<file path="config.mk">
export PLATFORM = asap7
export DESIGN_NAME = add_round_key_buf
export DESIGN_NICKNAME = d
export VERILOG_FILES = /design/src/rtl/aes_pkg.sv /design/src/rtl/byte_buf16.sv /design/src/rtl/add_round_key_buf.sv
export SDC_FILE = /design/constraint.sdc
export NUM_CORES = 1
export LEC_CHECK = 0
export ABC_AREA = 1
export BUFFER_PORTS_ARGS = -buffer_cell BUFx2_ASAP7_75t_R
export CAP_MARGIN = 20
export CORE_MARGIN = 1
export CORE_UTILIZATION = 50
export CORNER = WC
export DETAILED_ROUTE_END_ITERATION = 6
export GPL_TIMING_DRIVEN = 0
export HOLD_SLACK_MARGIN = 5.0
export PLACE_DENSITY = 0.66
export SYNTH_ARGS = -nofsm -noshare
export SYNTH_HDL_FRONTEND = slang
export SYNTH_SLANG_ARGS = --single-unit
</file>
<file path="constraint.sdc">
# times in ps, capacitances in fF
create_clock -name clk -period 545 [get_ports clk]
set_input_delay 54.5 -clock clk [delete_from_list [all_inputs] [get_ports clk]]
set_output_delay 54.5 -clock clk [all_outputs]
set_load 2 [all_outputs]
</file>
<file path="src/rtl/aes_pkg.sv">
// aes_pkg: types and constants shared by the AddRoundKey buffer stage.
//   AES_BLOCK_BYTES : bytes in one AES block / round key
//   aes_byte_t      : one byte of key or state
//   ark_state_e     : control states of the AddRoundKey buffer
package aes_pkg;

    localparam int unsigned AES_BLOCK_BYTES = 16;

    typedef logic [7:0] aes_byte_t;

    // One-hot so that any corrupted encoding is detectably invalid and
    // steered back to ST_LOAD by the default branch of the FSM.
    typedef enum logic [1:0] {
        ST_LOAD = 2'b01,
        ST_EMIT = 2'b10
    } ark_state_e;

endpackage

</file>
<file path="src/rtl/byte_buf16.sv">
// byte_buf16: DEPTH x 8 register file, one synchronous write port and one
// asynchronous read port. Contents are not reset.
//   clk   : clock, write on rising edge
//   we    : write enable
//   waddr : write address
//   wdata : write data byte
//   raddr : read address
//   rdata : read data byte (combinational from raddr)
module byte_buf16
    import aes_pkg::*;
#(
    parameter int unsigned DEPTH = AES_BLOCK_BYTES,
    parameter int unsigned AW    = $clog2(DEPTH)
) (
    input  logic          clk,
    input  logic          we,
    input  logic [AW-1:0] waddr,
    input  logic [7:0]    wdata,
    input  logic [AW-1:0] raddr,
    output logic [7:0]    rdata
);

    logic [7:0] mem [DEPTH];

    always_ff @(posedge clk) begin
        if (we) begin
            mem[waddr] <= wdata;
        end
    end

    assign rdata = mem[raddr];

endmodule

</file>
<file path="src/rtl/add_round_key_buf.sv">
// add_round_key_buf: collects one byte-serial round key and one byte-serial
// AES state (in any order, overlapping or with gaps), then streams out
// state[i] ^ key[i] for i = 0..NBYTES-1 as a contiguous burst.
//   clk, rst    : clock and synchronous active-high reset
//   key_in      : round-key byte,  key_valid   : key_in valid
//   state_in    : state byte,      state_valid : state_in valid
//   key_ready   : a key byte would be accepted this cycle
//   state_ready : a state byte would be accepted this cycle
//   dout        : AddRoundKey result byte, dout_valid : dout valid
//   busy        : high while the result burst is being emitted
//   ovf         : sticky, a valid byte was dropped (cleared by rst only)
// All outputs except the readies are registered; the readies depend only
// on registered state, so there is no input-to-output combinational path.
module add_round_key_buf
    import aes_pkg::*;
#(
    parameter int unsigned NBYTES = AES_BLOCK_BYTES
) (
    input  logic       clk,
    input  logic       rst,
    input  logic [7:0] key_in,
    input  logic       key_valid,
    input  logic [7:0] state_in,
    input  logic       state_valid,
    output logic       key_ready,
    output logic       state_ready,
    output logic [7:0] dout,
    output logic       dout_valid,
    output logic       busy,
    output logic       ovf
);

    localparam int unsigned CW = $clog2(NBYTES) + 1;
    localparam int unsigned AW = $clog2(NBYTES);
    localparam logic [CW-1:0] CNT_FULL = CW'(NBYTES);
    localparam logic [CW-1:0] CNT_ONE  = CW'(1);

    ark_state_e    state_q, state_d;
    logic [CW-1:0] key_cnt_q, key_cnt_d;
    logic [CW-1:0] st_cnt_q, st_cnt_d;
    logic [CW-1:0] idx_q, idx_d;
    logic [7:0]    dout_d;
    logic          dout_valid_d;
    logic          busy_d;
    logic          ovf_d;

    logic          key_we, st_we;
    logic [AW-1:0] raddr;
    logic [7:0]    key_rd, st_rd;

    assign key_ready   = (state_q == ST_LOAD) && (key_cnt_q < CNT_FULL);
    assign state_ready = (state_q == ST_LOAD) && (st_cnt_q  < CNT_FULL);

    assign key_we = key_valid   && key_ready;
    assign st_we  = state_valid && state_ready;

    // In LOAD the read port presents byte 0 so the LOAD->EMIT edge can
    // register the first result; in EMIT it follows idx.
    assign raddr = (state_q == ST_EMIT) ? idx_q[AW-1:0] : '0;

    byte_buf16 #(
        .DEPTH (NBYTES),
        .AW    (AW)
    ) u_key_buf (
        .clk   (clk),
        .we    (key_we),
        .waddr (key_cnt_q[AW-1:0]),
        .wdata (key_in),
        .raddr (raddr),
        .rdata (key_rd)
    );

    byte_buf16 #(
        .DEPTH (NBYTES),
        .AW    (AW)
    ) u_state_buf (
        .clk   (clk),
        .we    (st_we),
        .waddr (st_cnt_q[AW-1:0]),
        .wdata (state_in),
        .raddr (raddr),
        .rdata (st_rd)
    );

    always_ff @(posedge clk) begin
        if (rst) begin
            state_q    <= ST_LOAD;
            key_cnt_q  <= '0;
            st_cnt_q   <= '0;
            idx_q      <= '0;
            dout       <= '0;
            dout_valid <= 1'b0;
            busy       <= 1'b0;
            ovf        <= 1'b0;
        end else begin
            state_q    <= state_d;
            key_cnt_q  <= key_cnt_d;
            st_cnt_q   <= st_cnt_d;
            idx_q      <= idx_d;
            dout       <= dout_d;
            dout_valid <= dout_valid_d;
            busy       <= busy_d;
            ovf        <= ovf_d;
        end
    end

    always_comb begin
        state_d      = state_q;
        key_cnt_d    = key_cnt_q;
        st_cnt_d     = st_cnt_q;
        idx_d        = idx_q;
        dout_d       = dout;
        dout_valid_d = dout_valid;
        busy_d       = busy;
        // Any valid byte offered while its ready is low is lost.
        ovf_d        = ovf
                     | (key_valid   & ~key_ready)
                     | (state_valid & ~state_ready);

        case (state_q)
            ST_LOAD: begin
                if (key_we) begin
                    key_cnt_d = key_cnt_q + CNT_ONE;
                end
                if (st_we) begin
                    st_cnt_d = st_cnt_q + CNT_ONE;
                end
                // Uses registered counts: the last captured byte is visible
                // one edge later, when the first result is registered.
                if ((key_cnt_q == CNT_FULL) && (st_cnt_q == CNT_FULL)) begin
                    dout_d       = st_rd ^ key_rd;
                    dout_valid_d = 1'b1;
                    busy_d       = 1'b1;
                    idx_d        = CNT_ONE;
                    state_d      = ST_EMIT;
                end
            end

            ST_EMIT: begin
                if (idx_q < CNT_FULL) begin
                    dout_d = st_rd ^ key_rd;
                    idx_d  = idx_q + CNT_ONE;
                end else begin
                    // dout keeps the last byte after the burst ends.
                    dout_valid_d = 1'b0;
                    busy_d       = 1'b0;
                    key_cnt_d    = '0;
                    st_cnt_d     = '0;
                    idx_d        = '0;
                    state_d      = ST_LOAD;
                end
            end

            default: begin
                state_d      = ST_LOAD;
                key_cnt_d    = '0;
                st_cnt_d     = '0;
                idx_d        = '0;
                dout_valid_d = 1'b0;
                busy_d       = 1'b0;
            end
        endcase
    end

endmodule

</file>
======== Yosys cells after proc, flatten, opt, wreduce, memory -nomap -nowiden ========
Memories as Yosys holds them, arrays and structs flattened.
Cells that the tools add are included.
operators by class
  reduce and logical (&&, ||, !) cells .... 10
  add/subtract/negate cells ............... 3
  eq/ne operators ......................... 9
  $lt $le $gt $ge ......................... 3
  bitwise gates (word level) .............. 7
  mux-type cells .......................... 22
operator list
  operator             number
  $pmux 5 s2           3
  $mux 5               5
  $mux 8               2
  $pmux 8 s2           1
  $add 5x1->5 const B  3
  $lt 5x5->1 const B   3
  $eq 5x5->1 const B   2
  $xor 8x8->8          1
  $mux 1               6
  $ne 2x2->1 const B   3
  $reduce_and 2->1     3
  $logic_and 1x1->1    5
  $mux 2               2
  $mux 4               1
  $ne 2x1->1 const B   2
  $pmux 2 s2           1
  $reduce_and 3->1     1
  $and 1x1->1          2
  $eq 2x1->1 const B   1
  $eq 2x2->1 const B   1
  $not 1->1            2
  $or 1x1->1           2
  $pmux 1 s2           1
  $reduce_bool 2->1    1
storage, ports and cells
  bits in writable memories ............... 256
  flip-flop bits (word level) ............. 27
  word-level logic and storage cells ...... 63
  memories kept ........................... 2
  bits of input ports ..................... 20
  output and inout port bits .............. 13
memory list
  name             words  width  read ports  clocked after memory_dff  wr ports  RTL line          source
  u_key_buf.mem    16     8      1           0                         1         byte_buf16.sv:23  logic [7:0] mem [DEPTH];
  u_state_buf.mem  16     8      1           0                         1         byte_buf16.sv:23

======== Depth between registers and ports, before layout ========
Gate-level depths: netlist of the first run.
  word-level depth ........................ 6
  mapped depth ............................ 13
  gate-level depth less buffers ........... 11

======== Modules after synthesis ========
Synthesis of the first run repeated with hierarchy kept, for this count alone.
second synthesis, totals
  cell total of the unflattened synthesis .. 1606
  area total of the unflattened synthesis .. 217.942 um2
by module, submodules not included
  module                    area each (um2)  instances  cells each  sequential area each (um2)
  byte_buf16 (u_state_buf)  96.753           1          706         37.325
  byte_buf16 (u_key_buf)    96.724           1          704         37.325
  add_round_key_buf         24.465           1          196         7.582

======== Worst setup path after synthesis of the first run ========
No wires, ideal clock.
  kind .................................... flip-flop to flip-flop
  start point ............................. register state_q[0]
  end point ............................... register dout[0]
  arrival ................................. 463.3 ps
  stages on the path, launching flop included .. 13
  period minus slack after synthesis ...... 493.3 ps
  data required time ...................... 515.0 ps
  library setup time ...................... 30.0 ps
  buffers on the path ..................... 1
  path slack .............................. 51.7 ps
  cell sequence ........................... DFFHQNx1 > INVx2 > NOR2x1 > NAND2x1 > BUFx2 > AOI21x1 > NAND2x1 > NAND2x1 > NAND2x1 > NAND2x1 > INVx1 > NAND2x1 > AOI21x1
between the ends
  word-level cells in the longest chain between the ends .. 6
  elaborated cells on any way between the ends .. 13
RTL lines
  item                              RTL line                                            source
  from (decl)                       add_round_key_buf.sv:38                             ark_state_e state_q, state_d;
  from (signal assigned)            add_round_key_buf.sv:96                             state_q <= state_d;
  $eq 2x2->1                        add_round_key_buf.sv:59, add_round_key_buf.sv:120
  $mux 4                            add_round_key_buf.sv:59                             assign raddr = (state_q == ST_EMIT) ? idx_q[AW-1:0] : '0;
  $mem_v2 16x8                      n/a
  $xor 8x8->8                       add_round_key_buf.sv:131, add_round_key_buf.sv:141
  $mux 8, on equally long branches  add_round_key_buf.sv:140, add_round_key_buf.sv:130
  $pmux 8 s2                        add_round_key_buf.sv:120                            case (state_q)
  to (signal assigned)              add_round_key_buf.sv:100                            dout <= dout_d;
  to (decl)                         add_round_key_buf.sv:27                             output logic [7:0] dout,
Parallel ways exist; a longest one is shown, timed or not. The select of a mux whose other input is x is not followed.
A chain may end at the register's enable or synchronous reset.

======== Worst setup path after layout of the first run ========
  start point ............................. register state_q[0]
  end point ............................... memory u_state_buf.mem[5][6]
between the ends
  word-level cells in the longest chain between the ends .. 5
RTL lines
  item                          RTL line                 source
  $eq 2x1->1                    add_round_key_buf.sv:52  assign state_ready = (state_q == ST_LOAD) && (st_cnt_q < CNT_FULL);
  $logic_and 1x1->1             add_round_key_buf.sv:52
  $logic_and 1x1->1             add_round_key_buf.sv:55  assign st_we = state_valid && state_ready;
  $mux 1                        byte_buf16.sv:26         if (we) begin
  $mux 1 (implied by the code)  byte_buf16.sv:27         mem[waddr] <= wdata;
  to (decl)                     byte_buf16.sv:23
Every way passes these cells.

==> results.md, run 1 <==
* Crit. End Element: flop
* Flop pwr share at between 40% and 50%
* Syn Std Cell Area at between 200 and 250 um2
* CP bufs+invs at 3
* Final TNS setup at 0 ps
* WP data required at 686 ps
* Vias in the first global route at around 13000
* Slew Viols, Final at 0
* Endpoints failing hold at 0
* Initial DRC count at approximately 260
* Grt total ovfl at 0
* N_diodes at 0
* CP Launch Type: flop
* Primary FF master, synth: DFFHQNx1
* Worst min path class: in -> reg
* Nets at roughly 1900
* Critical-path cell list: INVx3 -> NAND2x2 -> NOR2x2 -> AND2x2 -> AND3x1 -> AND3x1 -> BUFx3 -> BUFx3 -> NOR2x1 -> AO21x1
* Critical path's largest stage delay at approximately 97 ps
* Row count at between 70 and 80
* Combinational Power Share at between 20% and 30%
* Drt first pass iters at 4
* Io pins at 33
* Critical path peak fanout at 10
* Syn nets at about 1700
* Rel. slew slack at approximately 62%
* Area post-placement at about 220 um2
* Commonest non-fill, non-tap cell in the layout: NOR2x1
* Clock sinks at 282
* Top cell type's share of synthesized area at 37.8%
* FMAX at about 1.9 GHz
* Routed M4 length at between 500 and 600 um
* Sw Pwr at ~0.44 mW
* Clock latency on the worst-skew pair at roughly 140 ps
* Synth top area cells: DFFHQNx1, NOR2x1, AO21x1, AOI21x1, NAND2x1
* Setup Crit Path Kind: reg -> reg
* Commonest non-fill, non-tap cells in the layout: NOR2x1, AO21x1, DFFHQNx1
* WL final at approximately 5300 um
* Wire length on M2 at 2180 um
* Minimum clock period at ~530 ps
* Fillers at between 2000 and 2500
* Power per cell area at around 6300 mW/mm2
* Layout area overhead at 9.62%
* P_int at around 1.1 mW
* Largest net degree at the start of global routing at 12
* Antenna Nets Post-Route at 0
* Clock Skew at between 9 and 10 ps
* Clock network power share at roughly 27%
* Fin area at 238 um2
* Clk buf depth at 3
* Post-route DRC at 0
* Max_cap viols at 0
* Async S/R FF share, synth at 0%
* Final GP Congestion at between 0.6 and 0.7
* Root buf cell: BUFx4
* HPWL after DPL at approximately 3800 um
* Crit path max-delay family: simple AND/OR/NAND/NOR gates
* Leakage power total at about 3000 nW
* M3 Routed Length at between 2000 and 2500 um
* Starting Density at between 50% and 60%
* Hold path start: state_in[6]
* Placed cell count at between 1500 and 2000
* Worst path slowest cell: DFFHQNx1
* DR vias at between 15000 and 20000
* FF+latch area at 82.2 um2
* Tcrit/Tclk final at a little over nine tenths
* TritonCTS buffer count at 38
* Yosys warns at 1
* Die extent in y at ~23 um
* Non-filler cells, final at 2022
* Total Routing Usage GR at 12.1%
* DP Worst Slack at -66.1 ps
* Multi-input logic area at about 120 um2
* Maximum vdd drop at between 2000 and 2500 uV
* Core ar. at 427 um2
* CTS H-tree lvls at 2
* Worst Tran Pin Value at between 100 and 150 ps
* Distinct cell type count after synthesis at 29
* Worst EP arrival at ~670 ps
* Clock slew at reported path FFs at between 20 and 25 ps
* Cells after synthesis at 1724
* Setup violations, final at 0
* Port Buf Inserts at 32
* Sw Share at between 20% and 30%
* Crit path from: state_q[0]
* Fraction of layout cells with a size suffix above 1 at between 15 and 20%
* Final Power at roughly 1.5 mW
* Via/cell ratio at approximately 7.7
* Die width at 22.8 um
* FF-to-FF Start: state_q[0]
* CTS tree: done
* Outcome: complete, no violations
* Leading area contributor after synthesis: DFFHQNx1
* Avg WL per Cell at 2.64 um
* Register area share after synthesis at between 30% and 40%
* Wire length of the first global-routing pass at 7830 um
* Avg Inst Size Synth at about 0.13 um2
* Yosys reg bits at between 200 and 300
* Setup ws final at roughly 14 ps
* Die area at 522 um2
-- metrics by stage --
stage / hold WS [ps] / util [%]
final: 17.1 / 55.8
after detailed placement: 98.4 / 52.5
after global routing: 6.86 / 55.8
after CTS: 6.46 / 55.5
after floorplan: 67.2 / -
after global placement: 98.8 / 52.5
-- tightest hold or removal path, delay by kind of cell --
kind	cells	cell delay (ps)
buf+inv	3	91
compound gates	1	35
-- power by group through the flow --
stage | sequential (mW) | clock (mW) | combinational [mW]
6_report | 0.729 | 0.406 | 0.366
5_1_grt | 0.734 | 0.426 | 0.385
4_1_cts | 0.728 | 0.408 | 0.362
3_5_place_dp | 0.744 | 0 | 0.355
3_3_place_gp | 0.744 | 0 | 0.352
2_1_floorplan | 0.735 | 0 | 0.311
-- worst paths after layout --
path	to	slack, ps	depth (start not counted)
worst max-delay path	u_state_buf.mem[5][6]	14	10
worst min-delay path	u_state_buf.mem[1][6]	17	4
worst max register to register	u_state_buf.mem[5][6]	14	10
worst min register to register	dout[2]	98	2
-- Yosys cell counts (2+ instances only) --
cell type / instances
NOR2x1: 325
AO21x1: 284
DFFHQNx1: 282
NAND2x1: 140
AOI21x1: 138
BUFx2: 111
INVx1: 90
OAI21x1: 90
AND3x1: 54
NAND3x1: 49
AND2x2: 31
BUFx3: 26
NOR3x1: 24
OR4x1: 16
OA21x2: 12
AND4x1: 8
AOI211x1: 8
OAI22x1: 8
BUFx4f: 7
NOR2x2: 5
OA211x2: 4
BUFx5: 2
INVx2: 2
NAND2x2: 2
OR3x1: 2
-- flip-flops by register name, summed over array words and instances (netlist names) --
| signal | flops |
|---|---|
| st_cnt_q | 5 |
| u_key_buf.mem | 128 |
| ovf | 1 |
| key_cnt_q | 5 |
| u_state_buf.mem | 128 |
| dout | 8 |
| state_q | 1 |
| busy | 1 |
| idx_q | 5 |
-- logic make-up (layout without fill, tap and decap cells) --
family | after synthesis | after routing | share of synthesized area [%]
AND/OR/NAND/NOR | 657 | 657 | 29.2
AO/OA/AOI/OAI | 545 | 545 | 25.7
flip-flops | 282 | 282 | 37.8
buffers and inverters | 240 | 386 | 7.22
-- layout make-up --
| cell class | instances | area share (%) |
|---|---|---|
| Sequential cell | 282 | 34.5 |
| Timing Repair Buffer | 85 | 2.66 |
| Tap cell | 152 | 1.86 |
| Multi-Input combinational cell | 1202 | 50.3 |
| Buffer | 145 | 5.14 |
| Clock buffer | 63 | 3.73 |
| Inverter | 93 | 1.78 |
-- timing repair --
item / in CTS / in global routing
setup buffers: 7 / 5
endpoints found under the hold margin: 105 / 10
hold buffers: 38 / 3
resized for setup: 28 / 31
pin swaps: 3 / 4
endpoints found under the setup margin: 49 / 45
-- layer usage --
metal	track usage, %	up-vias	share of wire [%]
M1	-	5943	-
M5	2.12	4	1.8
M3	23.2	931	47
M4	3.43	109	11
M6	0	0	0.075
M7	0	-	0
M2	30.3	8585	41
Note: power is estimated with default switching activity, not from simulation.
==> run 2: changes to the inputs <==
--- a/config.mk
+++ b/config.mk
@@ -5,7 +5,6 @@
 export SDC_FILE = /design/constraint.sdc
 export NUM_CORES = 1
 export LEC_CHECK = 0
-export ABC_AREA = 1
 export BUFFER_PORTS_ARGS = -buffer_cell BUFx2_ASAP7_75t_R
 export CAP_MARGIN = 20
 export CORE_MARGIN = 1
==> run 2 against run 1 <==
Total power shrank 23%. Worst setup slack lost 5.1 ps. Final cell count shrank 15%. Global-route usage shrank 0.12 points. Sequential share of layout area grew 4.5 points. Die area shrank 11%. Flip-flop and latch count is the same. First-iteration DRC count grew 16%. Core utilization shrank 0.39 points. Synthesized cell count shrank 17%. Via count shrank 13%. Worst hold slack lost 2.1 ps. Critical path type unchanged. Largest cell class unchanged. Largest power group unchanged.
==> results.md, run 2 <==
* Final Power at roughly 1.2 mW
* Via/cell ratio at 7.90
* Worst hold slack at about 15 ps
* Setup Crit Path Kind: reg -> reg
* Yosys warns at 1
* Leakage power total at 2920 nW
* Async S/R FF share, synth at 0%
* RSZ-0062 raised after global routing: no
* Final TNS setup at 0 ps
* Most common cell in the synthesized netlist: DFFHQNx1
* Worst EP arrival at 659 ps
* Primary FF master, synth: DFFHQNx1
* Cells after synthesis at about 1400
* Biggest registers after layout: u_key_buf.mem (128), u_state_buf.mem (128), dout (8)
* Antenna Nets Post-Route at 0
* Crit. End Element: flop
* Starting Density at around 51%
* Clk buf depth at 3
* WP data required at between 600 and 700 ps
* FF-to-FF setup slack at approximately 8.7 ps
* Avg Inst Size Synth at between 0.1 and 0.15 um2
* Nets at 1567
* Core ar. at 380 um2
* Slew Viols, Final at 0
* Power per cell area at between 5000 and 6000 mW/mm2
* DR vias at 13500
* Top cells by count, synth: DFFHQNx1, AO21x1, NOR2x1, OA21x2, BUFx2
* Worst min path class: in -> reg
* Initial DRC count at 306
* Vias in the first global route at roughly 12000
* Clock sinks at about 280
* Clock slew at reported path FFs at 22 ps
* Tcrit/Tclk final at between 90% and 100%
* Post-route DRC at 0
* N_diodes at 0
* Root buf cell: BUFx4
* Final GP Congestion at 0.601
* Non-filler cells, final at between 1500 and 2000
* Die area at approximately 470 um2
* Distinct cell type count after synthesis at 38
* Clock Skew at between 10 and 15 ps
* Wire length of the first global-routing pass at approximately 6800 um
* Fraction of layout cells with a size suffix above 1 at between 30 and 40%
* Top cell type's share of synthesized area at a little over two fifths
* Drt first pass iters at 4
* CP Launch Type: flop
* Die extent in y at 21.6 um
* CP Capture Point: dout[0]
* Worst Tran Pin Value at ~220 ps
* Syn nets at approximately 1500
* Largest net degree at the start of global routing at 17
* Commonest non-fill, non-tap cell in the layout: DFFHQNx1
* Clock latency on the worst-skew pair at 145 ps
* Row count at roughly 70
* Grt total ovfl at 0
* FMAX at 1.86 GHz
* Commonest non-fill, non-tap cells in the layout: DFFHQNx1, AO21x1, NOR2x1
* Register area share after synthesis at 42.7%
* CTS H-tree lvls at 2
* Io pins at 33
* Avg WL per Cell at approximately 2.7 um
* HPWL after DPL at roughly 3300 um
* Setup violations, final at 0
* Layout area overhead at 9.53%
* RR Endpoint: dout[0]
* Minimum clock period at roughly 540 ps
* Placed cell count at 1611
* Outcome: complete, no violations
* Rel. slew slack at between 20% and 30%
* Worst R2R Path Depth at 9
* Area post-placement at 199 um2
* Fin area at between 200 and 250 um2
* CTS tree: done
* Critical path peak fanout at 10
* Synth top area cells: DFFHQNx1, AO21x1, NOR2x1, OA21x2, AND2x2
* Endpoints failing hold at 0
* Syn Std Cell Area at 192 um2
* Leading area contributor after synthesis: DFFHQNx1
* FF-to-FF Start: idx_q[0]
* Yosys reg bits at about 280
* Crit path from: idx_q[0]
* Hold Path Cell Cnt at 4
* TritonCTS buffer count at 37
* Total Routing Usage GR at between 10% and 20%
* Maximum vdd drop at between 1500 and 2000 uV
* Die width at 21.6 um
* Port Buf Inserts at 32
* Max_cap viols at 0
* WL final at about 4600 um
## run 2: worst max-delay path, cell delays in order (launching register included)
cell,delay [ps]
DFFHQNx1,111
BUFx6f,51
BUFx4f,46
NOR2x1,26
AO32x1,49
AO222x2,68
NAND2x1,39
OA31x2,53
OA211x2,42
BUFx6f,24
## run 2: worst min-delay path by stage
stage                     slack, ps                      to                    from
after floorplan                  67    u_key_buf.mem[11][0]               key_in[0]
after global placement           95  u_state_buf.mem[15][6]  u_state_buf.mem[15][6]
after detailed placement         96  u_state_buf.mem[15][5]  u_state_buf.mem[15][5]
after CTS                         8    u_key_buf.mem[14][6]               key_in[6]
after global routing              5  u_state_buf.mem[11][2]             state_in[2]
final                            15  u_state_buf.mem[11][2]             state_in[2]
## run 2: per-layer routing
metal,up-vias,GRT usage (%),wire length [um]
M1,5144,-,-
M7,-,0,0
M2,7507,31.8,2010
M6,0,0,0
M5,0,1.76,71
M4,68,3.57,517
M3,822,21.6,2000
## run 2: logic make-up (layout without fill, tap and decap cells)
group / Yosys count / after routing / share of synthesized area [%]
AO/OA/AOI/OAI: 528 / 528 / 28.9
AND/OR/NAND/NOR: 450 / 450 / 20.9
flip-flops: 282 / 282 / 42.7
buffers and inverters: 160 / 294 / 6.23
XOR/XNOR: 15 / 15 / 1.25
## run 2: what timing repair did
item	4_1_cts	5_1_grt
pin swaps	1	0
hold buffers	37	3
endpoints found under the setup margin	25	56
hold endpoints to repair	104	9
gates cloned	0	0
setup buffers	1	1
gates resized for setup	5	9
## run 2: report_power, final
group	internal, mW	switching [mW]	total [mW]
Combinational	0.103	0.0614	0.166
Clock	0.216	0.170	0.387
Sequential	0.568	0.0317	0.600
## run 2: through the flow
step	utilization [%]	setup slack, ps
floorplan	-	54.9
global placement	52.3	-23.9
detailed placement	52.3	-28.8
CTS	55.3	-3.06
global route	55.4	0.735
finish	55.4	8.69
## run 2: area by class of cell
class	instances	area, um2
fillers	1982	169
multi-input cells	993	98.3
flip-flops and latches	282	82.2
plain buffers	120	10.3
clock buffers	59	8.24
repair buffers	74	5.48
well taps	144	4.20
inverters	39	1.81
clock inverters	2	0.146
==> run 3: changes to the inputs <==
--- a/config.mk
+++ b/config.mk
@@ -8,12 +8,11 @@
 export BUFFER_PORTS_ARGS = -buffer_cell BUFx2_ASAP7_75t_R
 export CAP_MARGIN = 20
 export CORE_MARGIN = 1
-export CORE_UTILIZATION = 50
+export CORE_UTILIZATION = 62
 export CORNER = WC
 export DETAILED_ROUTE_END_ITERATION = 6
-export GPL_TIMING_DRIVEN = 0
 export HOLD_SLACK_MARGIN = 5.0
-export PLACE_DENSITY = 0.66
+export PLACE_DENSITY_LB_ADDON = 0.2
 export SYNTH_ARGS = -nofsm -noshare
 export SYNTH_HDL_FRONTEND = slang
 export SYNTH_SLANG_ARGS = --single-unit
==> run 3 against run 2 <==
Total power down 1.4%. Via count down 5.3%. First-iteration DRC count up 8.8%. Design area down 4.9%. Worst hold slack worse by 3.2 ps. Fmax up 2.2%. Non-clock buffer count down 112. Worst setup slack better by 11 ps. Clock-buffer cell count down 4. Sequential share of layout area up 2.0 points. Flip-flop and latch count unchanged.
==> results.md, run 3 (same netlist as run 2, synthesis figures left out) <==
* Commonest non-fill, non-tap cells in the layout: DFFHQNx1, AO21x1, NOR2x1
* FMAX at approximately 1.9 GHz
* TritonCTS buffer count at 36
* Total Routing Usage GR at 11.9%
* Final GP Congestion at 0.588
* P_int at ~0.88 mW
* CP Launch Type: flop
* Wire length on M2 at ~1600 um
* FF-to-FF Start: idx_q[0]
* Layout area overhead at 4.18%
* Worst hold slack at around 12 ps
* RSZ-0062 raised after global routing: no
* Final TNS setup at 0 ps
* Die width at about 20 um
* Leakage power total at ~2700 nW
* Hold path start: key_in[6]
* Rel. slew slack at about a fifth
* Via/cell ratio at roughly 8.1
* DR vias at 12800
* Combinational Power Share at ~14%
* Critical path's largest stage delay at 104 ps
* CP bufs+invs at 1
* Tcrit/Tclk final at 96.3%
* CTS H-tree lvls at 2
* RR Endpoint: dout[5]
* Power per cell area at around 5700 mW/mm2
* Worst path slowest cell: DFFHQNx3
* Outcome: complete, no violations
* Drt first pass iters at 4
* Die extent in y at ~20 um
* Vias in the first global route at about 11000
* Setup ws final at about 20 ps
* M3 Routed Length at approximately 1800 um
* Post-route DRC at 0
* Hold EP: u_key_buf.mem[2][6]
* Fillers at roughly 1500
* Setup Crit Path Kind: reg -> reg
* Row count at 64
* HPWL after DPL at approximately 2500 um
* Sw Pwr at between 0.2 and 0.3 mW
* Worst Tran Pin Value at around 260 ps
* Largest net degree at the start of global routing at between 50 and 60
* Commonest non-fill, non-tap cell in the layout: DFFHQNx1
* Clock sinks at around 280
* Core ar. at about 300 um2
* Slew Viols, Final at 0
* Grt total ovfl at 0
* Clk buf depth at 3
* Clock Skew at about 12 ps
* Die area at 385 um2
* Placed cell count at approximately 1500
* Antenna Nets Post-Route at 0
* Worst EP arrival at ~640 ps
* WP data required at ~660 ps
* Fraction of layout cells with a size suffix above 1 at between 30% and 40%
* Biggest registers after layout: u_key_buf.mem (128), u_state_buf.mem (128), dout (8)
* N_diodes at 0
* Initial DRC count at between 300 and 400
* Critical-path cell list: BUFx5 -> NOR2x1 -> AO32x1 -> AO222x2 -> NAND2x1 -> OA31x2 -> OA211x2
* Io pins at 33
* Maximum vdd drop at 1910 uV
* Worst min path class: in -> reg
* Crit. End Element: flop
* Crit path max-delay family: compound AO/OA/AOI/OAI gates
* FF-to-FF setup slack at approximately 20 ps
* Endpoints failing hold at 0
* WL final at 3850 um
* Max_cap viols at 0
* Critical path peak fanout at 50
* Clock slew at reported path FFs at 22 ps
* Nets at 1454
* Routed M4 length at about 440 um
* Setup violations, final at 0
* Starting Density at between 60% and 70%
* Postcts setup bufs at 0
* Sw Share at between 20% and 30%
* Root buf cell: BUFx4
* Clock latency on the worst-skew pair at approximately 140 ps
* Port Buf Inserts at 32
* Worst R2R Path Depth at 7
* CTS tree: done
* Final Power at between 1 and 1.5 mW
* Hold Path Cell Cnt at 3
* Flop pwr share at 52.9%
* Minimum clock period at approximately 520 ps
* DP Worst Slack at approximately 29 ps
* Avg WL per Cell at about 2.4 um
* Clock network power share at between 30% and 40%
* Non-filler cells, final at 1581
* Wire length of the first global-routing pass at around 5900 um
run 3: worst min-delay path, delay by kind of cell:
family,cells,cell delay [ps]
buf+inv,2,72
compound gates,1,43
run 3: how the worst max path moves through the flow:
| stage | startpoint | to | slack (ps) | cells after the start |
|---|---|---|---|---|
| after floorplan | state_q[0] | dout[0] | 55 | 9 |
| after global placement | idx_q[0] | dout[5] | 30 | 7 |
| after detailed placement | idx_q[0] | dout[5] | 29 | 7 |
| after CTS | idx_q[0] | dout[5] | 26 | 7 |
| after global routing | idx_q[0] | dout[5] | 9 | 7 |
| final | idx_q[0] | dout[5] | 20 | 7 |
run 3: routing by layer:
metal	GRT usage [%]	vias to the layer above	part of all wire (%)
M7	0	-	0
M6	0	0	0
M5	1.78	0	1.6
M4	2.38	66	11
M3	22.7	742	46
M2	31.1	7094	41
M1	-	4915	-
run 3: what timing repair did:
action / CTS / global route
hold endpoints to repair: 260 / 0
resized for setup: 0 / 0
hold buffers: 19 / 0
run 3: power groups by stage:
stage	clock, mW	combinational (mW)	sequential (mW)
finish	0.377	0.158	0.601
global route	0.394	0.166	0.604
CTS	0.378	0.158	0.601
detailed placement	0	0.156	0.617
global placement	0	0.154	0.617
floorplan	0	0.141	0.612
run 3: layout make-up:
type | instances | area (um2) | share of cell area [%]
inverter | 39 | 1.82 | 0.909
tap | 128 | 3.73 | 1.86
clock buffer | 55 | 7.99 | 3.99
timing repair buffer | 82 | 6.31 | 3.15
multi-input combinational | 993 | 98.1 | 49.0
sequential | 282 | 82.3 | 41.0
clock inverter | 2 | 0.146 | 0.0728
run 3: per-stage QoR:
step           cell area (um2)  util, %
2_1_floorplan              192        -
4_1_cts                    200     66.1
3_3_place_gp               191     62.9
6_report                   200     66.1
5_1_grt                    200     66.1
3_5_place_dp               191     62.9
